This design was run with modified .lib files in place of the original ASAP7 PDK's. Gate delays, capacitances and power were changed (see the excerpt below), so these are not the results of the original ASAP7. The PDK's .lef, .gds and wire RC files are unchanged.

## src/rtl/qed_replay_buf_pkg.sv

```systemverilog
// Shared definitions for the QED replay buffer: mode encodings, RV32 opcodes,
// register-field positions and opcode-format decode helpers.
package qed_replay_buf_pkg;

    // QED mode encodings driven by the mode state machine
    typedef enum logic [2:0] {
        ORIGINAL_MODE = 3'd0,
        WAIT1_MODE    = 3'd1,
        DUP_MODE      = 3'd2,
        WAIT2_MODE    = 3'd3,
        CHECK_MODE    = 3'd4
    } qed_mode_e;

    // RV32 major opcodes
    localparam logic [6:0] OPC_BRANCH = 7'b1100011;
    localparam logic [6:0] OPC_JAL    = 7'b1101111;
    localparam logic [6:0] OPC_JALR   = 7'b1100111;
    localparam logic [6:0] OPC_OP     = 7'b0110011;
    localparam logic [6:0] OPC_OP_IMM = 7'b0010011;
    localparam logic [6:0] OPC_LOAD   = 7'b0000011;
    localparam logic [6:0] OPC_STORE  = 7'b0100011;
    localparam logic [6:0] OPC_LUI    = 7'b0110111;
    localparam logic [6:0] OPC_AUIPC  = 7'b0010111;
    localparam logic [6:0] OPC_AMO    = 7'b0101111;

    // Register field positions (each field is 5 bits wide)
    localparam int RD_LSB  = 7;
    localparam int RS1_LSB = 15;
    localparam int RS2_LSB = 20;

    // Width of the issued-but-unretired counter
    localparam int CNT_W = 8;

    typedef enum logic [2:0] {
        FMT_R,
        FMT_I,
        FMT_S,
        FMT_B,
        FMT_U,
        FMT_J,
        FMT_NONE
    } rv_fmt_e;

    // Which register fields a format carries
    typedef struct packed {
        logic rd;
        logic rs1;
        logic rs2;
    } reg_fields_t;

    // Opcode to instruction format; unknown/system opcodes are left untouched
    function automatic rv_fmt_e opc_format(input logic [6:0] opc);
        case (opc)
            OPC_OP, OPC_AMO:              return FMT_R;
            OPC_OP_IMM, OPC_LOAD, OPC_JALR: return FMT_I;
            OPC_STORE:                    return FMT_S;
            OPC_BRANCH:                   return FMT_B;
            OPC_LUI, OPC_AUIPC:           return FMT_U;
            OPC_JAL:                      return FMT_J;
            default:                      return FMT_NONE;
        endcase
    endfunction

    // Register fields present in each format
    function automatic reg_fields_t fmt_fields(input rv_fmt_e f);
        reg_fields_t r;
        r = '0;
        case (f)
            FMT_R: begin r.rd = 1'b1; r.rs1 = 1'b1; r.rs2 = 1'b1; end
            FMT_I: begin r.rd = 1'b1; r.rs1 = 1'b1; end
            FMT_S: begin r.rs1 = 1'b1; r.rs2 = 1'b1; end
            FMT_B: begin r.rs1 = 1'b1; r.rs2 = 1'b1; end
            FMT_U: r.rd = 1'b1;
            FMT_J: r.rd = 1'b1;
            default: r = '0;
        endcase
        return r;
    endfunction

    // Control-transfer opcodes close a segment instead of being recorded
    function automatic logic is_ctrl_op(input logic [6:0] opc);
        return (opc == OPC_BRANCH) || (opc == OPC_JAL) || (opc == OPC_JALR);
    endfunction

endpackage

```

## src/rtl/qed_reg_remap.sv

```systemverilog
// Combinational register remap: moves every nonzero rd/rs1/rs2 field present
// in the instruction's format into the duplicate register bank.
module qed_reg_remap
    import qed_replay_buf_pkg::*;
#(
    parameter int IW         = 32,
    parameter int REG_OFFSET = 16
) (
    input  logic [IW-1:0] instr,
    output logic [IW-1:0] remapped
);

    reg_fields_t fld;

    // x0 is hard-wired zero and must stay x0 in the duplicate stream
    function automatic logic [4:0] bump(input logic [4:0] f);
        return (f == 5'd0) ? f : f + 5'(REG_OFFSET);
    endfunction

    // Patch only the fields the opcode format actually defines; immediates stay intact
    always_comb begin
        fld      = fmt_fields(opc_format(instr[6:0]));
        remapped = instr;
        if (fld.rd)  remapped[RD_LSB  +: 5] = bump(instr[RD_LSB  +: 5]);
        if (fld.rs1) remapped[RS1_LSB +: 5] = bump(instr[RS1_LSB +: 5]);
        if (fld.rs2) remapped[RS2_LSB +: 5] = bump(instr[RS2_LSB +: 5]);
    end

endmodule

```

## src/rtl/qed_replay_buf.sv

```systemverilog
// QED instruction-side replay buffer. ORIGINAL mode forwards fetched
// instructions and records non-branches; DUP mode replays the recorded
// segment with registers remapped. Produces is_branch and pipeline_empty
// for the QED mode state machine.
module qed_replay_buf
    import qed_replay_buf_pkg::*;
#(
    parameter int IW         = 32,
    parameter int DEPTH      = 16,
    parameter int AW         = 4,
    parameter int REG_OFFSET = 16
) (
    input  logic          clk,
    input  logic          rst,
    input  logic [2:0]    mode,
    input  logic          ifu_valid,
    input  logic [IW-1:0] ifu_instr,
    output logic          ifu_ready,
    output logic          exe_valid,
    output logic [IW-1:0] exe_instr,
    input  logic          exe_ready,
    input  logic          exe_retire,
    output logic          is_branch,
    output logic          pipeline_empty,
    output logic [AW:0]   seg_len
);

    localparam int SLW = AW + 1;

    logic [IW-1:0]    rbuf [DEPTH];
    logic [SLW-1:0]   rd_ptr;
    logic             seg_closed;
    logic             dup_done;
    logic [CNT_W-1:0] inflight;

    logic             in_orig, in_dup, in_check;
    logic             load_en, full;
    logic             accept, accept_ctrl, record, force_close;
    logic             dup_avail, dup_issue, dup_last, dup_empty;
    logic             br_pulse, exe_hs;
    logic [IW-1:0]    replay_raw, replay_instr;

    assign in_orig  = (mode == ORIGINAL_MODE);
    assign in_dup   = (mode == DUP_MODE);
    assign in_check = (mode == CHECK_MODE);

    // Output register can take a new instruction when empty or draining
    assign load_en = !exe_valid || exe_ready;
    assign full    = (seg_len == SLW'(DEPTH));

    // Full buffer also blocks accept so a record can never overflow; the
    // forced close below then ends the segment on the following cycle.
    assign ifu_ready   = rst && in_orig && !seg_closed && !full && load_en;
    assign accept      = ifu_valid && ifu_ready;
    assign accept_ctrl = accept && is_ctrl_op(ifu_instr[6:0]);
    assign record      = accept && !accept_ctrl;
    assign force_close = in_orig && !seg_closed && full && !accept;

    // Replay runs while entries remain; an empty (or already consumed)
    // segment still owes the state machine its one closing pulse.
    assign dup_avail = (rd_ptr < seg_len);
    assign dup_issue = in_dup && !dup_done && dup_avail && load_en;
    assign dup_last  = dup_issue && (rd_ptr == seg_len - SLW'(1));
    assign dup_empty = in_dup && !dup_done && !dup_avail;

    assign br_pulse = accept_ctrl || force_close || dup_last || dup_empty;
    assign exe_hs   = exe_valid && exe_ready;

    assign pipeline_empty = (inflight == '0) && !exe_valid;

    assign replay_raw = rbuf[rd_ptr[AW-1:0]];

    qed_reg_remap #(
        .IW         (IW),
        .REG_OFFSET (REG_OFFSET)
    ) u_remap (
        .instr    (replay_raw),
        .remapped (replay_instr)
    );

    // Segment storage; contents are don't-care after reset
    always_ff @(posedge clk) begin
        if (record) rbuf[seg_len[AW-1:0]] <= ifu_instr;
    end

    // Output stage: one register fed by fetch in ORIGINAL or by replay in DUP
    always_ff @(posedge clk or negedge rst) begin
        if (!rst) begin
            exe_valid <= 1'b0;
            exe_instr <= '0;
        end else if (load_en) begin
            exe_valid <= accept || dup_issue;
            if (accept)         exe_instr <= ifu_instr;
            else if (dup_issue) exe_instr <= replay_instr;
        end
    end

    // Segment bookkeeping: length, closure, replay pointer and segment-close pulse
    always_ff @(posedge clk or negedge rst) begin
        if (!rst) begin
            seg_len    <= '0;
            seg_closed <= 1'b0;
            rd_ptr     <= '0;
            dup_done   <= 1'b0;
            is_branch  <= 1'b0;
        end else begin
            is_branch <= br_pulse;
            if (record) seg_len <= seg_len + SLW'(1);
            if (accept_ctrl || force_close) seg_closed <= 1'b1;
            if (dup_issue) rd_ptr <= rd_ptr + SLW'(1);
            // One closing pulse per DUP phase; re-armed once the phase ends
            if (!in_dup)                   dup_done <= 1'b0;
            else if (dup_last || dup_empty) dup_done <= 1'b1;
            if (in_check) begin
                seg_len    <= '0;
                rd_ptr     <= '0;
                seg_closed <= 1'b0;
            end
        end
    end

    // Issued-but-unretired count; simultaneous issue and retire cancel
    always_ff @(posedge clk or negedge rst) begin
        if (!rst) begin
            inflight <= '0;
        end else if (exe_hs && !exe_retire) begin
            if (inflight != '1) inflight <= inflight + CNT_W'(1);
        end else if (!exe_hs && exe_retire) begin
            if (inflight != '0) inflight <= inflight - CNT_W'(1);
        end
    end

endmodule
```

## config.mk

```make
export PLATFORM = asap7
export DESIGN_NAME = qed_replay_buf
export DESIGN_NICKNAME = d
export VERILOG_FILES = /design/src/rtl/qed_replay_buf_pkg.sv /design/src/rtl/qed_reg_remap.sv /design/src/rtl/qed_replay_buf.sv
export SDC_FILE = /design/constraint.sdc
export NUM_CORES = 1
export LEC_CHECK = 0
export ABC_AREA = 1
export ABC_CLOCK_PERIOD_IN_PS = 420
export BC_NLDM_LIB_FILES = /design/modified/asap7sc7p5t_AO_RVT_FF_nldm_211120.lib /design/modified/asap7sc7p5t_INVBUF_RVT_FF_nldm_220122.lib /design/modified/asap7sc7p5t_OA_RVT_FF_nldm_211120.lib /design/modified/asap7sc7p5t_SIMPLE_RVT_FF_nldm_211120.lib /design/modified/asap7sc7p5t_SEQ_RVT_FF_nldm_220123.lib
export BUFFER_PORTS_ARGS = -buffer_cell BUFx2_ASAP7_75t_R
export CAP_MARGIN = 20
export CORE_MARGIN = 1.2
export CORE_UTILIZATION = 51
export CORNER = BC
export CTS_CLUSTER_DIAMETER = 50
export DETAILED_ROUTE_END_ITERATION = 10
export PLACE_DENSITY = 0.69
export SLEW_MARGIN = 20
export SYNTH_ARGS = -nofsm -noshare
export SYNTH_HDL_FRONTEND = slang
export SYNTH_SLANG_ARGS = --single-unit
export TNS_END_PERCENT = 5
```

## constraint.sdc

```tcl
# times in ps, capacitances in fF
create_clock -name clk -period 420 [get_ports clk]
set_clock_uncertainty 5 [all_clocks]
set_input_delay 21 -clock clk [delete_from_list [all_inputs] [get_ports clk]]
set_output_delay 21 -clock clk [all_outputs]
set_load 2 [all_outputs]
```

## asap7_excerpts/config.mk

```make
# Some lines of asap7/config.mk
# The design's config.mk overrides what is set with ?=.
export DONT_USE_CELLS          = *x1p*_ASAP7* *xp*_ASAP7*
export DONT_USE_CELLS          += SDF* ICG*
export IO_PLACER_H             ?= M4
export IO_PLACER_V             ?= M5
export PLACE_DENSITY ?= 0.60
export MIN_ROUTING_LAYER       ?= M2
export MIN_CLK_ROUTING_LAYER   ?= M4
export MAX_ROUTING_LAYER       ?= M7
```

## asap7_excerpts/tech.lef

```lef
# Some lines of asap7/lef/asap7_tech_1x_201209.lef
LAYER M2
  TYPE ROUTING ;
  DIRECTION HORIZONTAL ;
  WIDTH 0.018 ;
  PITCH 0.045 0.036 ;
END M2
LAYER M3
  TYPE ROUTING ;
  DIRECTION VERTICAL ;
  PITCH 0.036 ;
  WIDTH 0.018 ;
END M3
LAYER M4
  TYPE ROUTING ;
  DIRECTION HORIZONTAL ;
  PITCH 0.048 ;
  WIDTH 0.024 ;
END M4
LAYER M5
  TYPE ROUTING ;
  DIRECTION VERTICAL ;
  PITCH 0.048 ;
  WIDTH 0.024 ;
END M5
LAYER M6
  TYPE ROUTING ;
  DIRECTION HORIZONTAL ;
  PITCH 0.064 ;
  WIDTH 0.032 ;
END M6
LAYER M7
  TYPE ROUTING ;
  DIRECTION VERTICAL ;
  PITCH 0.064 ;
  WIDTH 0.032 ;
  TYPE ROUTING ;
  DIRECTION VERTICAL ;
END M7
# Some lines of asap7/lef/asap7sc7p5t_28_R_1x_220121a.lef
SITE asap7sc7p5t
  CLASS CORE ;
  SIZE 0.054 BY 0.270 ;
END asap7sc7p5t
```

## asap7_excerpts/setRC.tcl

```tcl
# Some lines of asap7/setRC.tcl
# Resistance in kohm and capacitance in fF, per um of wire. Final timing uses extracted values instead.
set_layer_rc -layer M2 -resistance 4.62311E-02 -capacitance 1.84542E-01
set_layer_rc -layer M3 -resistance 3.63251E-02 -capacitance 1.53955E-01
set_layer_rc -layer M4 -resistance 2.03083E-02 -capacitance 1.89434E-01
set_layer_rc -layer M5 -resistance 1.93005E-02 -capacitance 1.71593E-01
set_layer_rc -layer M6 -resistance 1.18619E-02 -capacitance 1.76146E-01
set_layer_rc -layer M7 -resistance 1.25311E-02 -capacitance 1.47030E-01
set_wire_rc -signal -resistance 3.23151E-02 -capacitance 1.73323E-01
set_wire_rc -clock -resistance 5.13971E-02 -capacitance 1.44549E-01
```

## asap7_excerpts/modified/cells.lib

```liberty
/* modified .lib (not the original values) */
/* Excerpt of the modified library that the flow read. It holds, for a selection of cell families,
   the type with the most total area after synthesis (run 1). Some cells of the worst setup path
   after layout (run 1) are included. Delay tables are given for some arcs of that path, cut to the
   rows and columns near its slews and loads. Of an arc's conditions, only those that set its delay
   on the path are kept. Further tables are examples, with their first few index points only. Units
   and nominal conditions, the same in each file, are given once. Everything else is left out. */
/* /design/modified/asap7sc7p5t_AO_RVT_FF_nldm_211120.lib (modified) */
library (asap7sc7p5t_AO_RVT_FF_nldm_211120) {
  delay_model : table_lookup;
  capacitive_load_unit (1,ff);
  leakage_power_unit : "1pW";
  time_unit : "1ps";
  voltage_unit : "1V";
  nom_voltage : 0.77;
  lu_table_template (delay_template_7x7_x1) {
    variable_1 : input_net_transition;
    variable_2 : total_output_net_capacitance;
  }
  cell (AO21x1_ASAP7_75t_R) {
    area : 0.08748;
    leakage_power () {
      value : 41.0076;
    }
    pin (Y) {
      direction : output;
      function : "(A1 * A2) + (B)";
      timing () {
        related_pin : "B";
        timing_sense : positive_unate;
        timing_type : combinational;
        when : "(!A1 * A2)";
        cell_fall (delay_template_7x7_x1) {
          index_1 ("10, 20");
          index_2 ("2.88, 5.76, 11.52, 23.04");
          values ( \
            "19.8599, 26.0958, 38.1613, 62.1235", \
            "21.7797, 28.0185, 40.074, 64.0394" \
          );
        }
      }
    }
    pin (A1) {
      direction : input;
      capacitance : 0.452606;
      rise_capacitance : 0.452606;
      fall_capacitance : 0.446466;
    }
    pin (A2) {
      direction : input;
      capacitance : 0.462946;
      rise_capacitance : 0.462946;
      fall_capacitance : 0.462821;
    }
    pin (B) {
      direction : input;
      capacitance : 0.463158;
      rise_capacitance : 0.457577;
      fall_capacitance : 0.463158;
    }
  }
}
/* /design/modified/asap7sc7p5t_INVBUF_RVT_FF_nldm_220122.lib (modified) */
library (asap7sc7p5t_INVBUF_RVT_FF_nldm_211120) {
  lu_table_template (delay_template_7x7_x1) {
    variable_1 : input_net_transition;
    variable_2 : total_output_net_capacitance;
  }
  cell (BUFx2_ASAP7_75t_R) {
    area : 0.0729;
    leakage_power () {
      value : 37.4008;
    }
    pin (Y) {
      direction : output;
      function : "A";
    }
    pin (A) {
      direction : input;
      capacitance : 0.571272;
      rise_capacitance : 0.571272;
      fall_capacitance : 0.570939;
    }
  }
  cell (BUFx3_ASAP7_75t_R) {
    area : 0.08748;
    pin (Y) {
      direction : output;
      function : "A";
      timing () {
        related_pin : "A";
        timing_sense : positive_unate;
        timing_type : combinational;
        cell_fall (delay_template_7x7_x1) {
          index_1 ("80, 160");
          index_2 ("23.04, 46.08");
          values ( \
            "31.0286, 42.8667", \
            "37.4196, 49.1763" \
          );
        }
      }
    }
    pin (A) {
      direction : input;
      capacitance : 0.686578;
      rise_capacitance : 0.686432;
      fall_capacitance : 0.686578;
    }
  }
  cell (INVx1_ASAP7_75t_R) {
    area : 0.04374;
    leakage_power () {
      value : 18.9174;
    }
    pin (Y) {
      direction : output;
      function : "!A";
      timing () {
        related_pin : "A";
        timing_sense : negative_unate;
        timing_type : combinational;
        cell_fall (delay_template_7x7_x1) {
          index_1 ("10, 20");
          index_2 ("0.72, 1.44, 2.88");
          values ( \
            "5.73312, 7.69861, 11.0286", \
            "7.21816, 9.85539, 13.9281" \
          );
        }
      }
    }
    pin (A) {
      direction : input;
      capacitance : 0.567484;
      rise_capacitance : 0.567453;
      fall_capacitance : 0.567484;
    }
  }
}
/* /design/modified/asap7sc7p5t_OA_RVT_FF_nldm_211120.lib (modified) */
library (asap7sc7p5t_OA_RVT_FF_nldm_211120) {
  lu_table_template (delay_template_7x7_x1) {
    variable_1 : input_net_transition;
    variable_2 : total_output_net_capacitance;
  }
  power_lut_template (power_template_7x7_x1) {
    variable_1 : input_transition_time;
    variable_2 : total_output_net_capacitance;
  }
  cell (OAI21x1_ASAP7_75t_R) {
    area : 0.11664;
    leakage_power () {
      value : 43.0401;
    }
    pin (Y) {
      direction : output;
      function : "(!A1 * !A2) + (!B)";
      timing () {
        related_pin : "B";
        timing_sense : negative_unate;
        timing_type : combinational;
        when : "(!A1 * A2)";
        cell_fall (delay_template_7x7_x1) {
          index_1 ("5, 10, 20, 40");
          index_2 ("0.72, 1.44");
          values ( \
            "5.00372, 6.19939", \
            "6.07161, 7.30646", \
            "7.54255, 9.15634", \
            "9.44206, 11.5489" \
          );
        }
      }
      internal_power () {
        related_pin : "B";
        when : "(!A1 * A2)";
        rise_power (power_template_7x7_x1) {
          index_1 ("5, 10");
          index_2 ("0.72, 1.44, 2.88");
          values ( \
            "0.62318, 0.63523, 0.651989", \
            "0.608744, 0.616015, 0.631378" \
          );
        }
      }
    }
    pin (A1) {
      direction : input;
      capacitance : 1.06572;
      rise_capacitance : 1.06572;
      fall_capacitance : 1.05343;
    }
    pin (A2) {
      direction : input;
      capacitance : 0.927871;
      rise_capacitance : 0.926745;
      fall_capacitance : 0.927871;
    }
    pin (B) {
      direction : input;
      capacitance : 1.18585;
      rise_capacitance : 1.18531;
      fall_capacitance : 1.18585;
    }
  }
}
/* /design/modified/asap7sc7p5t_SIMPLE_RVT_FF_nldm_211120.lib (modified) */
library (asap7sc7p5t_SIMPLE_RVT_FF_nldm_250407) {
  lu_table_template (delay_template_7x7) {
    variable_1 : input_net_transition;
    variable_2 : total_output_net_capacitance;
  }
  power_lut_template (power_template_7x7) {
    variable_1 : input_transition_time;
    variable_2 : total_output_net_capacitance;
  }
  cell (AND2x2_ASAP7_75t_R) {
    area : 0.08748;
    cell_leakage_power : 49.3503;
    leakage_power () {
      value : 49.3503;
    }
    pin (Y) {
      direction : output;
      function : "(A * B)";
      timing () {
        related_pin : "A";
        timing_sense : positive_unate;
        timing_type : combinational;
        cell_rise (delay_template_7x7) {
          index_1 ("5, 10");
          index_2 ("1.44, 2.88, 5.76");
          values ( \
            "12.9006, 15.1096, 18.9201", \
            "13.7617, 15.9686, 19.774" \
          );
        }
      }
    }
    pin (A) {
      direction : input;
      capacitance : 0.537251;
      rise_capacitance : 0.537251;
      fall_capacitance : 0.526524;
    }
    pin (B) {
      direction : input;
      capacitance : 0.54816;
      rise_capacitance : 0.547332;
      fall_capacitance : 0.54816;
    }
  }
  cell (FAx1_ASAP7_75t_R) {
    area : 0.20412;
    cell_leakage_power : 91.6209;
    leakage_power () {
      value : 91.6209;
    }
    pin (CON) {
      direction : output;
      function : "(!A * !B) + (!A * !CI) + (!B * !CI)";
      timing () {
        related_pin : "A";
        timing_sense : negative_unate;
        timing_type : combinational;
        cell_rise (delay_template_7x7) {
          index_1 ("5, 10, 20");
          index_2 ("0.72, 1.44, 2.88");
          values ( \
            "10.3941, 13.1912, 18.724", \
            "11.3963, 14.2028, 19.752", \
            "13.2296, 16.0359, 21.5991" \
          );
        }
      }
    }
    pin (SN) {
      direction : output;
      function : "(A * B * !CI) + (A * !B * CI) + (!A * B * CI) + (!A * !B * !CI)";
    }
    pin (A) {
      direction : input;
      capacitance : 1.55289;
      rise_capacitance : 1.55289;
      fall_capacitance : 1.55146;
    }
    pin (B) {
      direction : input;
      capacitance : 1.7039;
      rise_capacitance : 1.70142;
      fall_capacitance : 1.7039;
    }
    pin (CI) {
      direction : input;
      capacitance : 1.25498;
      rise_capacitance : 1.25327;
      fall_capacitance : 1.25498;
    }
  }
  cell (NAND2x1_ASAP7_75t_R) {
    area : 0.08748;
    cell_leakage_power : 46.7346;
    leakage_power () {
      value : 46.7346;
    }
    pin (Y) {
      direction : output;
      function : "(!A) + (!B)";
      internal_power () {
        related_pin : "B";
        rise_power (power_template_7x7) {
          index_1 ("5, 10, 20");
          index_2 ("0.72, 1.44");
          values ( \
            "0.253812, 0.277499", \
            "0.231492, 0.252042", \
            "0.223601, 0.235895" \
          );
        }
      }
    }
    pin (A) {
      direction : input;
      capacitance : 0.917133;
      rise_capacitance : 0.917133;
      fall_capacitance : 0.888513;
    }
    pin (B) {
      direction : input;
      capacitance : 0.918467;
      rise_capacitance : 0.917099;
      fall_capacitance : 0.918467;
    }
  }
  cell (NAND2x2_ASAP7_75t_R) {
    area : 0.1458;
    pin (Y) {
      direction : output;
      function : "(!A) + (!B)";
      timing () {
        related_pin : "B";
        timing_sense : negative_unate;
        timing_type : combinational;
        cell_rise (delay_template_7x7) {
          index_1 ("20, 40");
          index_2 ("5.76, 11.52, 23.04");
          values ( \
            "9.5799, 13.8765, 22.3381", \
            "12.6216, 17.6575, 26.1601" \
          );
        }
      }
    }
    pin (A) {
      direction : input;
      capacitance : 1.78423;
      rise_capacitance : 1.78423;
      fall_capacitance : 1.73076;
    }
    pin (B) {
      direction : input;
      capacitance : 1.8885;
      rise_capacitance : 1.88526;
      fall_capacitance : 1.8885;
    }
  }
  cell (NOR2x1_ASAP7_75t_R) {
    area : 0.08748;
    cell_leakage_power : 36.2396;
    leakage_power () {
      value : 36.2396;
    }
    pin (Y) {
      direction : output;
      function : "(!A * !B)";
    }
    pin (A) {
      direction : input;
      capacitance : 1.20928;
      rise_capacitance : 1.16855;
      fall_capacitance : 1.20928;
    }
    pin (B) {
      direction : input;
      capacitance : 1.22565;
      rise_capacitance : 1.22565;
      fall_capacitance : 1.22348;
    }
  }
  cell (NOR2x2_ASAP7_75t_R) {
    area : 0.1458;
    pin (Y) {
      direction : output;
      function : "(!A * !B)";
      timing () {
        related_pin : "B";
        timing_sense : negative_unate;
        timing_type : combinational;
        cell_fall (delay_template_7x7) {
          index_1 ("10, 20, 40");
          index_2 ("23.04, 46.08");
          values ( \
            "31.0411, 56.2519", \
            "34.0303, 59.2766", \
            "40.0591, 65.3591" \
          );
        }
      }
    }
    pin (A) {
      direction : input;
      capacitance : 2.34022;
      rise_capacitance : 2.26305;
      fall_capacitance : 2.34022;
    }
    pin (B) {
      direction : input;
      capacitance : 2.4715;
      rise_capacitance : 2.4715;
      fall_capacitance : 2.46682;
    }
  }
  cell (OR2x2_ASAP7_75t_R) {
    area : 0.08748;
    cell_leakage_power : 79.0313;
    leakage_power () {
      value : 79.0313;
    }
    pin (Y) {
      direction : output;
      function : "(A) + (B)";
    }
    pin (A) {
      direction : input;
      capacitance : 0.476519;
      rise_capacitance : 0.466054;
      fall_capacitance : 0.476519;
    }
    pin (B) {
      direction : input;
      capacitance : 0.474795;
      rise_capacitance : 0.474795;
      fall_capacitance : 0.474321;
    }
  }
  cell (OR4x1_ASAP7_75t_R) {
    area : 0.10206;
    pin (Y) {
      direction : output;
      function : "(A) + (B) + (C) + (D)";
      timing () {
        related_pin : "A";
        timing_sense : positive_unate;
        timing_type : combinational;
        cell_fall (delay_template_7x7) {
          index_1 ("5, 10, 20");
          index_2 ("1.44, 2.88, 5.76");
          values ( \
            "15.7278, 18.7418, 23.8104", \
            "16.4019, 19.409, 24.4773", \
            "18.1239, 21.128, 26.2004" \
          );
        }
      }
    }
    pin (A) {
      direction : input;
      capacitance : 0.545252;
      rise_capacitance : 0.545252;
      fall_capacitance : 0.543965;
    }
    pin (B) {
      direction : input;
      capacitance : 0.509325;
      rise_capacitance : 0.49978;
      fall_capacitance : 0.509325;
    }
    pin (C) {
      direction : input;
      capacitance : 0.508237;
      rise_capacitance : 0.497723;
      fall_capacitance : 0.508237;
    }
    pin (D) {
      direction : input;
      capacitance : 0.523268;
      rise_capacitance : 0.511836;
      fall_capacitance : 0.523268;
    }
  }
  cell (TIEHIx1_ASAP7_75t_R) {
    area : 0.04374;
    cell_leakage_power : 0.406478;
    leakage_power () {
      value : 0.406478;
    }
    pin (H) {
      direction : output;
      function : "1";
    }
  }
  cell (XOR2x2_ASAP7_75t_R) {
    area : 0.16038;
    cell_leakage_power : 85.1688;
    leakage_power () {
      value : 85.1688;
    }
    pin (Y) {
      direction : output;
      function : "(A * !B) + (!A * B)";
      timing () {
        related_pin : "A";
        timing_sense : non_unate;
        timing_type : combinational;
        cell_rise (delay_template_7x7) {
          index_1 ("5, 10");
          index_2 ("1.44, 2.88, 5.76");
          values ( \
            "15.0214, 16.7025, 19.5644", \
            "15.9756, 17.6594, 20.5206" \
          );
        }
      }
    }
    pin (A) {
      direction : input;
      capacitance : 0.975909;
      rise_capacitance : 0.900345;
      fall_capacitance : 0.975909;
    }
    pin (B) {
      direction : input;
      capacitance : 1.06011;
      rise_capacitance : 1.06011;
      fall_capacitance : 1.0537;
    }
  }
}
/* /design/modified/asap7sc7p5t_SEQ_RVT_FF_nldm_220123.lib (modified) */
library (asap7sc7p5t_SEQ_RVT_FF_nldm_220123) {
  lu_table_template (delay_template_7x7) {
    variable_1 : input_net_transition;
    variable_2 : total_output_net_capacitance;
  }
  power_lut_template (passive_power_template_7x1) {
    variable_1 : input_transition_time;
  }
  cell (DFFASRHQNx1_ASAP7_75t_R) {
    area : 0.37908;
    pin (QN) {
      direction : output;
      function : "IQN";
      timing () {
        related_pin : "CLK";
        timing_sense : non_unate;
        timing_type : rising_edge;
        cell_fall (delay_template_7x7) {
          index_1 ("5, 10, 20");
          index_2 ("2.88, 5.76, 11.52");
          values ( \
            "28.5215, 34.3978, 43.8747", \
            "29.4596, 35.3342, 44.8107", \
            "31.1705, 37.0453, 46.5201" \
          );
        }
      }
    }
    pin (CLK) {
      direction : input;
      capacitance : 0.39749;
      rise_capacitance : 0.39749;
      fall_capacitance : 0.397337;
    }
    pin (D) {
      direction : input;
      capacitance : 0.492509;
      rise_capacitance : 0.492509;
      fall_capacitance : 0.490204;
    }
    pin (RESETN) {
      direction : input;
      capacitance : 0.634298;
      rise_capacitance : 0.634298;
      fall_capacitance : 0.632239;
    }
    pin (SETN) {
      direction : input;
      capacitance : 0.919923;
      rise_capacitance : 0.918067;
      fall_capacitance : 0.919923;
    }
    ff (IQN,IQNN) {
      clear : "!SETN";
      clocked_on : "CLK";
      next_state : "!D";
      preset : "!RESETN";
    }
  }
  cell (DFFHQNx1_ASAP7_75t_R) {
    area : 0.2916;
    leakage_power () {
      value : 87.4048;
    }
    pin (QN) {
      direction : output;
      function : "IQN";
    }
    pin (CLK) {
      direction : input;
      capacitance : 0.412388;
      rise_capacitance : 0.408785;
      fall_capacitance : 0.412388;
      internal_power () {
        when : "(!D * !QN)";
        fall_power (passive_power_template_7x1) {
          index_1 ("5, 10");
          values ( \
            "0.956219, 0.9485" \
          );
        }
      }
    }
    pin (D) {
      direction : input;
      capacitance : 0.490866;
      rise_capacitance : 0.490866;
      fall_capacitance : 0.489212;
    }
    ff (IQN,IQNN) {
      clocked_on : "CLK";
      next_state : "!D";
    }
  }
}
```

(results with the modified .lib)
; ---- After elaboration in Yosys (flattened, before gate mapping)
; Memory sizes are Yosys's and may differ from the RTL's.
; Cells that the tools add are included.
[word_totals]
reg_bits = 54
mem_count = 1
mem_bits_rw = 512
out_inout_bits = 41
in_bits = 40
[memory_table]
columns = memory, depth, width, read_ports, rd_ports_with_merged_regs, wr, line_no
row1 = rbuf, 16, 32, 1, 0, 1, qed_replay_buf.sv:30  ; logic [IW-1:0] rbuf [DEPTH];
[op_classes]
order_cmp = 1
n_eq_ne = 25
mux = 26
n_reduce_logical = 57
add_sub_neg = 8
[op_table]
columns = operator, n
row1 = two-way mux 32 bit, 2
row2 = two-way mux 5 bit, 10
row3 = equality test 7 bit (second input constant), 6
row4 = two-way mux 8 bit, 4
row5 = equality test 7 x 6 -> 1 bit (second input constant), 4
row6 = logical AND 1 bit, 19
row7 = one-hot mux 3 bit (6 select lines), 1
row8 = adder 5 bit (second input constant), 3
row9 = logical NOT 5 bit, 3
row10 = equality test 7 x 5 -> 1 bit (second input constant), 2
row11 = nonzero test 2 bit, 6
row12 = adder 5 x 1 -> 5 bit (second input constant), 2
row13 = equality test 3 x 2 -> 1 bit (second input constant), 3
row14 = equality test 3 bit (second input constant), 3
row15 = logical NOT 1 bit, 9
row16 = two-way mux 1 bit, 9
row17 = adder 8 x 1 -> 8 bit (second input constant), 1
row18 = logical NOT 8 bit, 1
row19 = logical OR 1 bit, 8
row20 = != test 8 bit (second input constant), 1
row21 = nonzero test 8 bit, 1
row22 = OR reduction 4 bit, 2
row23 = subtractor 8 x 1 -> 8 bit (second input constant), 1
row24 = equality test 7 x 2 -> 1 bit (second input constant), 1
row25 = other kinds (11), 15

; ---- Longest topological paths before layout
; Gate-level depths: netlist (run 1).
[depth]
ltp_word = 11
mapped_depth = 20
ltp_nobuf = 18

; ---- By module
; A second synthesis (run 1) with hierarchy kept.
[hier_totals]
hier_cells = 4363
area_unflattened_um2 = 517.138
[by_module_without_submodules]
columns = module, seq_area_each_um2, instances, area_each_um2, cells_per_inst
row1 = qed_replay_buf, 169.770, 1, 509.017, 4274
row2 = qed_reg_remap, 0.000, 1, 8.121, 89

; ---- Worst setup path before layout (run 1)
; Ideal clock, no wire load.
[synth_timing]
path_type = register to register
from = register exe_valid
to = register inflight[7]
stages_incl_launch_ff = 14
setup_slack_ps = 221.2
arrival_time_ps = 185.0
synth_period_minus_slack_ps = 198.8
n_path_buf = 0
cell_sequence = DFFASRHQNx1 -> INVx1 -> NAND2x1 -> INVx1 -> NAND2x1 -> FAx1 -> AO21x1 -> NAND2x1 -> FAx1 -> INVx1 -> AND2x2 -> OA21x2 -> OR4x1 -> XOR2x2
[synth_via]
elab_chain_cells = 5
elab_cells_between_ends = 9
cone_classes = eq/ne (1) / mux (1) / reduce/logical (7)
[synth_rtl]
columns = item, line_no
row1 = "start, declared", qed_replay_buf.sv:19  ; output logic exe_valid,
row2 = "start signal, assigned", qed_replay_buf.sv:92  ; exe_valid <= accept || dup_issue;
row3 = logical AND 1 bit (*), qed_replay_buf.sv:67  ; assign exe_hs = exe_valid && exe_ready;
row4 = logical NOT 1 bit, qed_replay_buf.sv:128  ; end else if (!exe_hs && exe_retire) begin
row5 = logical AND 1 bit, qed_replay_buf.sv:128
row6 = nonzero test 2 bit (no source line), --
row7 = AND reduction 3 bit (no source line), --
row8 = "end signal, assigned", qed_replay_buf.sv:127  ; if (inflight != '1) inflight <= inflight + CNT_W'(1);
row9 = "end signal, assigned", qed_replay_buf.sv:129  ; if (inflight != '0) inflight <= inflight - CNT_W'(1);
row10 = "end, declared", qed_replay_buf.sv:34  ; logic [CNT_W-1:0] inflight;
; Every way passes the cells marked *; elsewhere a longest branch is shown, timed or not.
; A chain may end at the register's enable or synchronous reset.

; ---- Worst setup path in the final report (run 1)
[layout_timing]
from = register seg_len[3]
to = memory rbuf[11][15]
[layout_via]
elab_chain_cells = 10
[layout_rtl]
columns = item, line_no
row1 = "start, declared", qed_replay_buf.sv:25  ; output logic [AW:0] seg_len
row2 = "start signal, assigned", qed_replay_buf.sv:108  ; if (record) seg_len <= seg_len + SLW'(1);
row3 = equality test 5 bit, qed_replay_buf.sv:49  ; assign full = (seg_len == SLW'(DEPTH));
row4 = logical NOT 1 bit, qed_replay_buf.sv:53  ; assign ifu_ready = rst && in_orig && !seg_closed && !full && load_en;
row5 = logical AND 1 bit (2 in a row), qed_replay_buf.sv:53
row6 = logical AND 1 bit, qed_replay_buf.sv:54  ; assign accept = ifu_valid && ifu_ready;
row7 = logical AND 1 bit, qed_replay_buf.sv:55  ; assign accept_ctrl = accept && is_ctrl_op(ifu_instr[6:0]);
row8 = logical NOT 1 bit, qed_replay_buf.sv:56  ; assign record = accept && !accept_ctrl;
row9 = logical AND 1 bit, qed_replay_buf.sv:56
row10 = two-way mux 1 bit, qed_replay_buf.sv:83  ; if (record) rbuf[seg_len[AW-1:0]] <= ifu_instr;
row11 = two-way mux 1 bit (implied by the code), qed_replay_buf.sv:83
row12 = "end, declared", qed_replay_buf.sv:30
; Parallel ways exist; a longest one is shown, timed or not.

; ---- Use of the excerpt's cells after synthesis (run 1)
[synth_cells_by_type]
columns = cell, n, total_area_um2
row1 = DFFHQNx1, 512, 149.299
row2 = NAND2x1, 882, 77.157
row3 = OAI21x1, 321, 37.441
row4 = AO21x1, 293, 25.632
row5 = INVx1, 574, 25.107
row6 = DFFASRHQNx1, 54, 20.470
row7 = BUFx2, 193, 14.070
row8 = NOR2x1, 144, 12.597
row9 = BUFx3, 34, 2.974
row10 = NAND2x2, 15, 2.187
row11 = OR2x2, 25, 2.187
row12 = XOR2x2, 9, 1.443
row13 = OR4x1, 9, 0.919
row14 = FAx1, 3, 0.612
row15 = NOR2x2, 4, 0.583
row16 = AND2x2, 6, 0.525
row17 = TIEHIx1, 1, 0.044
row18 = types not in the excerpt (21), 461, 57.897
row19 = all cells, 3540, 431.145

; ---- Worst setup path after layout (run 1), arc by arc
; Loads are pin plus wire capacitance. Wire resistance can move a delay away from a plain table lookup.
[layout_launch]
path_type = register to register
launch_clock_arrival_ps = 49.6
[layout_path_arcs]
columns = cell, arc, edges, wire_delay_in_ps, input_transition_ps, fanout, output_load_fF, cell_delay_ps
row1 = DFFASRHQNx1, CLK->QN, rise->fall, 0.0, 9.4, 6, 6.75, 36.6
row2 = NAND2x2, B->Y, fall->rise, 0.5, 28.7, 4, 6.22, 11.1
row3 = NOR2x2, B->Y, rise->fall, 0.5, 14.9, 33, 32.36, 38.2
row4 = NAND2x1, B->Y, fall->rise, 1.7, 89.1, 2, 1.52, 13.4
row5 = INVx1, A->Y, rise->fall, 0.2, 15.3, 1, 0.67, 6.3
row6 = OR4x1, A->Y, fall->fall, 0.0, 7.1, 1, 1.71, 16.5
row7 = INVx3, A->Y, fall->rise, 0.1, 9.8, 2, 2.62, 6.6
row8 = NAND2x2, B->Y, rise->fall, 0.2, 7.9, 7, 7.89, 6.5
row9 = AO21x1, B->Y, fall->fall, 1.5, 13.0, 6, 10.02, 34.9
row10 = NOR2x2, B->Y, fall->rise, 1.3, 49.8, 6, 8.05, 24.7
row11 = NAND2x2, B->Y, rise->fall, 0.7, 35.0, 43, 51.04, 20.0
row12 = BUFx3, A->Y, fall->fall, 38.9, 133.4, 22, 24.60, 32.3
row13 = NAND2x1, B->Y, fall->rise, 9.2, 43.3, 1, 1.31, 9.2
row14 = OAI21x1, B->Y, rise->fall, 0.1, 10.4, 1, 0.56, 5.8
[layout_capture]
arrival_time_ps = 366.8
t_required_ps = 457.3
setup_slack_ps = 90.5

(results with the modified .lib)
==> results of run 1 <==
## cells in the mapped netlist, types with 2 or more instances
cell type    count  area, um^2
NAND2x2         15       2.187
XOR2x2           9       1.443
BUFx3           34       2.974
AO22x1           8       1.050
BUFx2          193       14.07
NOR2x1         144       12.60
AO32x1          38       4.432
NAND2x1        882       77.16
INVx1          574       25.11
BUFx4f           7      0.8165
OA21x2         171       17.45
OA211x2         15       1.750
AND2x2           6      0.5249
DFFASRHQNx1     54       20.47
INVx2            3      0.1750
BUFx6f           7       1.021
OAI21x1        321       37.44
AOI22x1          5      0.7290
AO21x1         293       25.63
AND3x1           3      0.2624
OR3x1           14       1.225
AO221x1          7       1.021
NAND3x1        139       22.29
OR5x1            3      0.3499
OAI22x1         11       1.604
AOI21x1         23       2.683
FAx1             3      0.6124
AOI211x1         2      0.3499
OR4x1            9      0.9185
NOR2x2           4      0.5832
DFFHQNx1       512       149.3
OR2x2           25       2.187
## through the flow
step	cell area [um^2]	hold WS [ps]	utilization (%)	power, W	setup WS (ps)
global placement	431.3	15.97	51.48	0.004560	116.1
CTS	454.7	0.05364	54.28	0.006294	110.1
finish	455.4	2.007	54.36	0.006286	90.45
detailed placement	433.2	16.32	51.71	0.004566	111.2
global route	455.4	0.8177	54.36	0.006410	80.05
floorplan	433.5	5.689	-	0.004328	221.2
## kinds of logic after synthesis
logic type	after synthesis	synth area share, %
other	1	0.01015
adder cells (fa/ha/maj)	3	0.1420
AND/OR/NAND/NOR	1245	27.92
buffers and inverters	819	10.26
AO/OA/AOI/OAI	896	21.92
XOR/XNOR	10	0.3720
flip-flops	566	39.38
## per-layer routing
layer	share of wire (%)	routed length (um)	up-vias	GRT usage, %
M7	0	0	-	0
M1	-	-	11160	-
M4	12	1135	93	2.031
M3	45	4254	1614	21.66
M5	1.2	114	0	1.115
M6	0	0	0	0
M2	42	3978	16020	30.22
## worst min-delay path, stage by stage
cell	delay, ps
BUFx2	7
BUFx2	10
BUFx2	13
OA21x2	13
## state kept, by name (all words and copies together), names as in the netlist
signal and count:
dup_done 1, exe_instr 32, exe_valid 1, inflight 8, is_branch 1, rbuf 512, rd_ptr 5, seg_closed 1
seg_len 5
## final timing paths
kind                              startpoint            end  slack [ps]  cells after the start
worst max-delay path              seg_len[3]   rbuf[11][15]          90                     13
worst min-delay path            ifu_instr[9]    rbuf[15][9]           2                      4
worst max register to register    seg_len[3]   rbuf[11][15]          90                     13
worst min register to register   rbuf[0][28]    rbuf[0][28]          16                      1
max in group asynchronous                rst  exe_instr[19]         371                      5
min in group asynchronous                rst      rd_ptr[2]           3                      4
## area by class of cell
class | count | area share, %
multi-input cells | 2154 | 47.69
inverters | 578 | 5.581
repair buffers | 255 | 4.710
well taps | 268 | 1.716
tie cells | 54 | 0.5187
clock buffers | 38 | 2.241
flip-flops and latches | 566 | 37.28
clock inverters | 10 | 0.2657
## repair_timing
action,CTS,global route
setup buffers,0,0
endpoints found under the hold margin,230,0
hold buffers,139,0
## power by group
group          switching, W  internal (W)
Clock              0.000624       0.00109
Combinational      0.000783      0.000749
Sequential        0.0000671       0.00297
==> qor.yml, run 1 <==
outcome:
  status: "completed"
floorplan:
  start_util_pct: 51.46
  coreArea_um2: 837.8
  row_count: 107
  die_y_um: 31.48
  die_width_um: 31.48
  io-pin-count: 81
  fp.dieArea_um2: 990.7
layout:
  regArea_um2: 169.8
  layout-drive-gt1-share_pct: 15.18
  layout_commonest_cell: "NAND2x1"
  antenna_cells: 0
  syn_to_final_growth_pct: 5.620
  fin_nets: 3679
  multi_input_area_um2: 217.2
  finalNonFillerCells: 3923
  final_cell_mix: "NAND2x1 (882), INVx1 (574), DFFHQNx1 (512)"
  num-fill-cells: 4383
worst_setup_path:
  crit_buf_inv: 3
  max_stage_delay_ps: 38
  start_kind: "register"
  cp.required_ps: 457
  cpMostUsedCell: "NAND2x2"
  critical-path-slowest-cell: "NOR2x2"
  crit_arrival_ps: 367
  path_delay_family: "simple AND/OR/NAND/NOR gates"
  path_max_fanout: 43
  endpoint_kind: "register"
  path_class: "register to register"
  path_cells: "NAND2x2 -> NOR2x2 -> NAND2x1 -> INVx1 -> OR4x1 -> INVx3 -> NAND2x2 -> AO21x1 -> NOR2x2 -> NAND2x2 -> BUFx3 -> NAND2x1 -> OAI21x1"
route:
  vias: 28890
  wl_mm: 9.482
  dr.pass1.iters: 4
  drt-initial-drc-count: 504
  avgRoutedWirePerCell_um: 2.417
  via_per_inst: 7.363
  drc_errors: 0
  antenna_left: 0
sta:
  slew_violations: 0
  fin_crit_ps: 329.5
  min_period_over_period_pct: 78.46
  fin_setup_tns_ps: 0
  relSlewSlack_pct: 43.27
  rsz0062_at_grt: "false"
  fmax_mhz: 3034
  worst_slew_pin_slew_ps: 181.5
  final_hold_viol_count: 0
  setup_viol: 0
place:
  gp_congestion: 0.5669
  io_buffers: 80
  dp_hpwl_mm: 5.577
  placed_cells: 3734
synth:
  ys_ff_latch: 566
  ys_warn_count: 1
  async_reset_ff_share_pct: 9.541
  seq_area_frac_synth_pct: 39.38
  synth_ff_type: "DFFHQNx1"
  ys_types: 38
  syn_inst: 3540
  syn_avg_cell_area_um2: 0.1218
  synthesis.area_um2: 431.1
clock_tree:
  cts.repair.resized: 0
  insertion_delay_ps: 50
  clockBufferDepth: 3
  cts.clk_slew.worst_paths_ps: 17
  clkSinkCount: 566
  htreeDepth: 1
  cts_made_buffers: 27
  cts_tree: "built"
  root_buffer: "BUFx8"
hold_path:
  min_path_type: "primary input to register"
power:
  power_leakage_nw: 168.0
  ir_drop_mv: 4.889
  p_per_area_mw_per_mm2: 13800
global_route:
  grt_overflow_total: 0
  grt_use_total_pct: 11.28
  grt_start_max_net_pins: 106
  grt_pass1_wl_mm: 14.28
  first_global_vias: 24890
run:
  drv_cap: 0
Power figures use the tool's default switching activity.
==> run 2: changes to the inputs <==
- ABC_CLOCK_PERIOD_IN_PS: 420 -> 340
- clock period: 420 -> 340 ps (I/O delays scaled with it)
(results with the modified .lib)
==> run 2 against run 1 <==
Sequential cell count is the same. Via count grew 0.52%. Critical path depth shrank 4. Total power grew 24%. Register-to-register slack lost 48 ps. Combinational power grew 27%. Global-route usage grew 0.19 points. Final cell count grew 1.8%. Non-clock buffer count grew 68. Cell area grew 0.90%. Clock-buffer cell count grew 3.
==> qor.yml, run 2 (synthesis gave the netlist of run 1 again) <==
sta:
  setup_viol: 0
  min_period_over_period_pct: 87.51
  final_hold_viol_count: 0
  worst_slew_pin_slew_ps: 280.3
  fin_crit_ps: 297.5
  rsz0062_at_grt: "false"
  relSlewSlack_pct: 12.40
  slew_violations: 0
  fmax_mhz: 3361
  fin_setup_tns_ps: 0
clock_tree:
  cts_made_buffers: 27
  cts.clk_slew.worst_paths_ps: 18
  post-cts-setup-buffers: 0
  insertion_delay_ps: 50
  cts.repair.resized: 0
  clockBufferDepth: 3
  postCtsHoldBufs: 182
  clkSinkCount: 566
  htreeDepth: 1
  root_buffer: "BUFx8"
  cts_tree: "built"
layout:
  layout-drive-gt1-share_pct: 16.75
  syn_to_final_growth_pct: 6.574
  num-fill-cells: 4386
  largest_reg_flops: 512
  antenna_cells: 0
  layout_commonest_cell: "NAND2x1"
  final_cell_mix: "NAND2x1 (882), INVx1 (575), DFFHQNx1 (512)"
  finalInstanceArea_um2: 459.5
  fin_nets: 3747
global_route:
  grt_pass1_wl_mm: 14.45
  grt_start_max_net_pins: 91
  grt_use_total_pct: 11.47
  grt_overflow_total: 0
  first_global_vias: 24690
floorplan:
  start_util_pct: 51.46
  die_y_um: 31.48
  fp.dieArea_um2: 990.7
  die_width_um: 31.48
  io-pin-count: 81
  coreArea_um2: 837.8
  row_count: 107
place:
  io_buffers: 80
  dp_hpwl_mm: 5.897
  gp_congestion: 0.5774
  dpl_cell_area_um2: 435.0
route:
  routed.top_layer: "M6"
  drt-initial-drc-count: 538
  avgRoutedWirePerCell_um: 2.417
  dr.pass1.iters: 4
  via_per_inst: 7.272
  wl_m2_mm: 4.004
  vias: 29040
  dr_wl_m4_mm: 1.263
  wl_m3_mm: 4.280
  wl_mm: 9.650
  drc_errors: 0
  antenna_left: 0
power:
  ir_drop_mv: 6.128
  p_per_area_mw_per_mm2: 16990
  power_leakage_nw: 169.1
run:
  drv_cap: 0
worst_setup_path:
  crit_arrival_ps: 336
  cp.required_ps: 378
  path_max_fanout: 90
  path_class: "register to register"
  start_kind: "register"
  endpoint_kind: "register"
outcome:
  status: "completed"
hold_path:
  min_path_type: "primary input to register"
[run 2: area by class of cell]
| cell class | instances | area (um^2) | share of cell area, % |
|---|---|---|---|
| multi-input combinational | 2154 | 217.2 | 47.26 |
| clock inverter | 9 | 0.9477 | 0.2063 |
| tie | 54 | 2.362 | 0.5140 |
| tap | 268 | 7.815 | 1.701 |
| timing repair buffer | 323 | 25.72 | 5.597 |
| clock buffer | 41 | 10.31 | 2.243 |
| sequential | 566 | 169.8 | 36.95 |
| inverter | 578 | 25.41 | 5.531 |
[run 2: path summary, 6_finish.rpt]
check,from,end,slack (ps),cells past startpoint
worst max register to register,rd_ptr[1],exe_instr[28],42,9
worst max-delay path,rd_ptr[1],exe_instr[28],42,9
max in group asynchronous,rst,seg_len[0],275,8
worst min register to register,rbuf[0][28],rbuf[0][28],16,1
worst min-delay path,ifu_instr[22],rbuf[15][22],0.05,5
min in group asynchronous,rst,seg_len[3],12,7
[run 2: critical path, stage by stage (launching register included)]
cell and delay, ps:
DFFASRHQNx1 28, BUFx6f 16, NOR2x2 17, BUFx6f 16, AO21x1 42, AO221x1 19, AO21x1 18, NAND3x1 10
NAND3x1 4, BUFx2 8
[run 2: layer usage]
metal	track usage, %	vias up
M7	0	-
M6	0	0
M5	1.027	6
M4	3.068	82
M3	21.19	1604
M2	30.91	16040
M1	-	11300
[run 2: report_power, final]
| group | switching [W] | internal (W) |
|---|---|---|
| clock network | 0.000773 | 0.00134 |
| registers | 0.0000858 | 0.00367 |
| logic | 0.000987 | 0.000953 |
| total | 0.00185 | 0.00596 |
[run 2: stage by stage]
stage / std cells / util, % / hold WS (ps) / worst slack (ps) / total power [W]
6_report: 3993 / 54.85 / 0.04986 / 42.46 / 0.007806
5_1_grt: 3993 / 54.85 / 1.131 / 66.76 / 0.007968
4_1_cts: 3993 / 54.85 / 0.2855 / 76.10 / 0.007818
3_5_place_dp: 3761 / 51.92 / 16.29 / 87.24 / 0.005662
3_3_place_gp: 3761 / 51.92 / 16.09 / 93.43 / 0.005660
2_1_floorplan: 3593 / - / 1.689 / 141.2 / 0.005347
==> run 3: changes to the inputs <==
- PLACE_DENSITY: 0.69 -> 0.73
- SKIP_LAST_GASP: unset -> 1
(results with the modified .lib)
==> run 3 against run 2 <==
The flow now finishes with violations (hold timing). Final cell count grew 0.23%. Cell area is essentially flat. Fmax grew 14%. Via count grew 1.9%. Die area is the same. Clock-buffer cell count shrank 3. Worst hold slack lost 0.062 ps. First-iteration DRC count grew 25%. Register-to-register slack gained 36 ps. Utilization is essentially flat. Sequential cell count is the same. Combinational power is essentially flat. Critical path type unchanged. Critical endpoint is now exe_instr[30]. Highest routed layer unchanged.
==> qor.yml, run 3 (synthesis gave the netlist of run 1 again) <==
place:
  dpl_cell_area_um2: 434.4
  io_buffers: 80
  dp_hpwl_mm: 5.910
  gp_congestion: 0.5797
global_route:
  grt_pass1_wl_mm: 14.52
  first_global_vias: 25270
  grt_use_total_pct: 11.54
  grt_overflow_total: 0
  grt_start_max_net_pins: 80
clock_tree:
  cts_tree: "built"
  cts_made_buffers: 27
  cts.repair.resized: 0
  htreeDepth: 1
  insertion_delay_ps: 53
  clkSinkCount: 566
  root_buffer: "BUFx8"
  cts.clk_slew.worst_paths_ps: 12
  clockBufferDepth: 3
route:
  avgRoutedWirePerCell_um: 2.442
  drc_errors: 0
  dr.pass1.iters: 4
  drt-initial-drc-count: 675
  via_per_inst: 7.394
  wl_mm: 9.774
  antenna_left: 0
  vias: 29590
power:
  ir_drop_mv: 7.694
  p_per_area_mw_per_mm2: 16980
  power_leakage_nw: 168.7
worst_setup_path:
  crit_cells: 14
  endpoint_kind: "register"
  max_stage_delay_ps: 40
  cp.required_ps: 379
  critical-path-slowest-cell: "INVx2"
  crit_arrival_ps: 300
  path_cells: "NAND2x2 -> NOR2x2 -> NAND2x1 -> INVx1 -> OR4x1 -> INVx3 -> NAND2x2 -> INVx2 -> BUFx3 -> AO21x1 -> INVx2 -> NAND2x1 -> NAND3x1 -> BUFx2"
  crit_buf_inv: 6
  path_class: "register to register"
  reg2reg_depth: 14
  start_kind: "register"
  path_max_fanout: 30
  r2r-start: "seg_len[0]"
  reg2reg_slack_ps: 79
  path_delay_family: "buffers and inverters"
  reg2reg_to: "exe_instr[30]"
sta:
  fin_crit_ps: 261.1
  whs_ps: -0.01252
  final_hold_viol_count: 1
  slew_violations: 0
  fin_setup_tns_ps: 0
  worst_slew_pin_slew_ps: 143.4
  rsz0062_at_grt: "false"
  setup_viol: 0
  min_period_over_period_pct: 76.79
  fmax_mhz: 3830
  relSlewSlack_pct: 55.19
floorplan:
  coreArea_um2: 837.8
  start_util_pct: 51.46
  row_count: 107
  die_y_um: 31.48
  io-pin-count: 81
  fp.dieArea_um2: 990.7
  die_width_um: 31.48
layout:
  finalInstanceArea_um2: 459.5
  layout-drive-gt1-share_pct: 17.03
  fin_nets: 3756
  antenna_cells: 0
  syn_to_final_growth_pct: 6.588
  layout_commonest_cell: "NAND2x1"
  regArea_um2: 169.8
  final_cell_mix: "NAND2x1 (882), INVx1 (572), DFFHQNx1 (512)"
  largest_reg_flops: 512
  multi_input_area_um2: 217.2
  num-fill-cells: 4251
run:
  drv_cap: 0
outcome:
  status: "finished with violations"
  violations: "hold timing"
hold_path:
  min-delay-start: "ifu_instr[16]"
  min_path_type: "primary input to register"
  hold_end: "rbuf[13][16]"
  hold_depth: 4
## run 3: what timing repair did
action | in CTS | in global routing
setup buffers | 0 | 0
endpoints found under the hold margin | 263 | 2
hold buffers | 188 | 1
## run 3: worst max path at each step
stage | start | end
3_5_place_dp | seg_len[0] | exe_instr[21]
3_3_place_gp | seg_len[0] | exe_instr[21]
6_report | seg_len[0] | exe_instr[30]
5_1_grt | seg_len[3] | exe_instr[30]
4_1_cts | seg_len[0] | exe_instr[21]
2_1_floorplan | exe_valid | inflight[7]
## run 3: final cells by class
cell class	instances	area share, %
multi-input cells	2154	47.25
repair buffers	332	5.593
clock inverters	12	0.2506
clock buffers	38	2.215
well taps	268	1.701
inverters	578	5.530
tie cells	54	0.5140
flip-flops and latches	566	36.94
## run 3: power by group
part,switching (W),internal (W)
Sequential,0.0000893,0.00367
Combinational,0.000973,0.000948
Clock,0.000785,0.00134
Total,0.00185,0.00595
## run 3: routing by layer
metal,GRT usage (%),routed length [um],vias to the layer above
M2,30.24,3912,16350
M5,0.9955,104,4
M4,2.695,1271,113
M3,22.35,4484,1801
M6,0,2,0
M7,0,0,-
M1,-,-,11320
## run 3: worst reg2reg max path: stages (launching register included)
cell,delay [ps]
DFFASRHQNx1,37
NAND2x2,12
NOR2x2,11
NAND2x1,6
INVx1,5
OR4x1,16
INVx3,7
NAND2x2,7
INVx2,6
BUFx3,24
AO21x1,33
INVx2,40
NAND2x1,34
NAND3x1,5
BUFx2,8
## run 3: through the flow
| stage | worst slack (ps) | hold slack (ps) | cells | total power, W | util [%] |
|---|---|---|---|---|---|
| 6_report | 78.92 | -0.01252 | 4002 | 0.007802 | 54.85 |
| 5_1_grt | 77.04 | 0.1632 | 4002 | 0.007941 | 54.85 |
| 4_1_cts | 87.25 | 0.1706 | 4001 | 0.007800 | 54.85 |
| 3_5_place_dp | 88.12 | 16.78 | 3763 | 0.005642 | 51.86 |
| 3_3_place_gp | 89.82 | 16.79 | 3763 | 0.005634 | 51.86 |
| 2_1_floorplan | 141.2 | 1.689 | 3593 | 0.005347 | - |
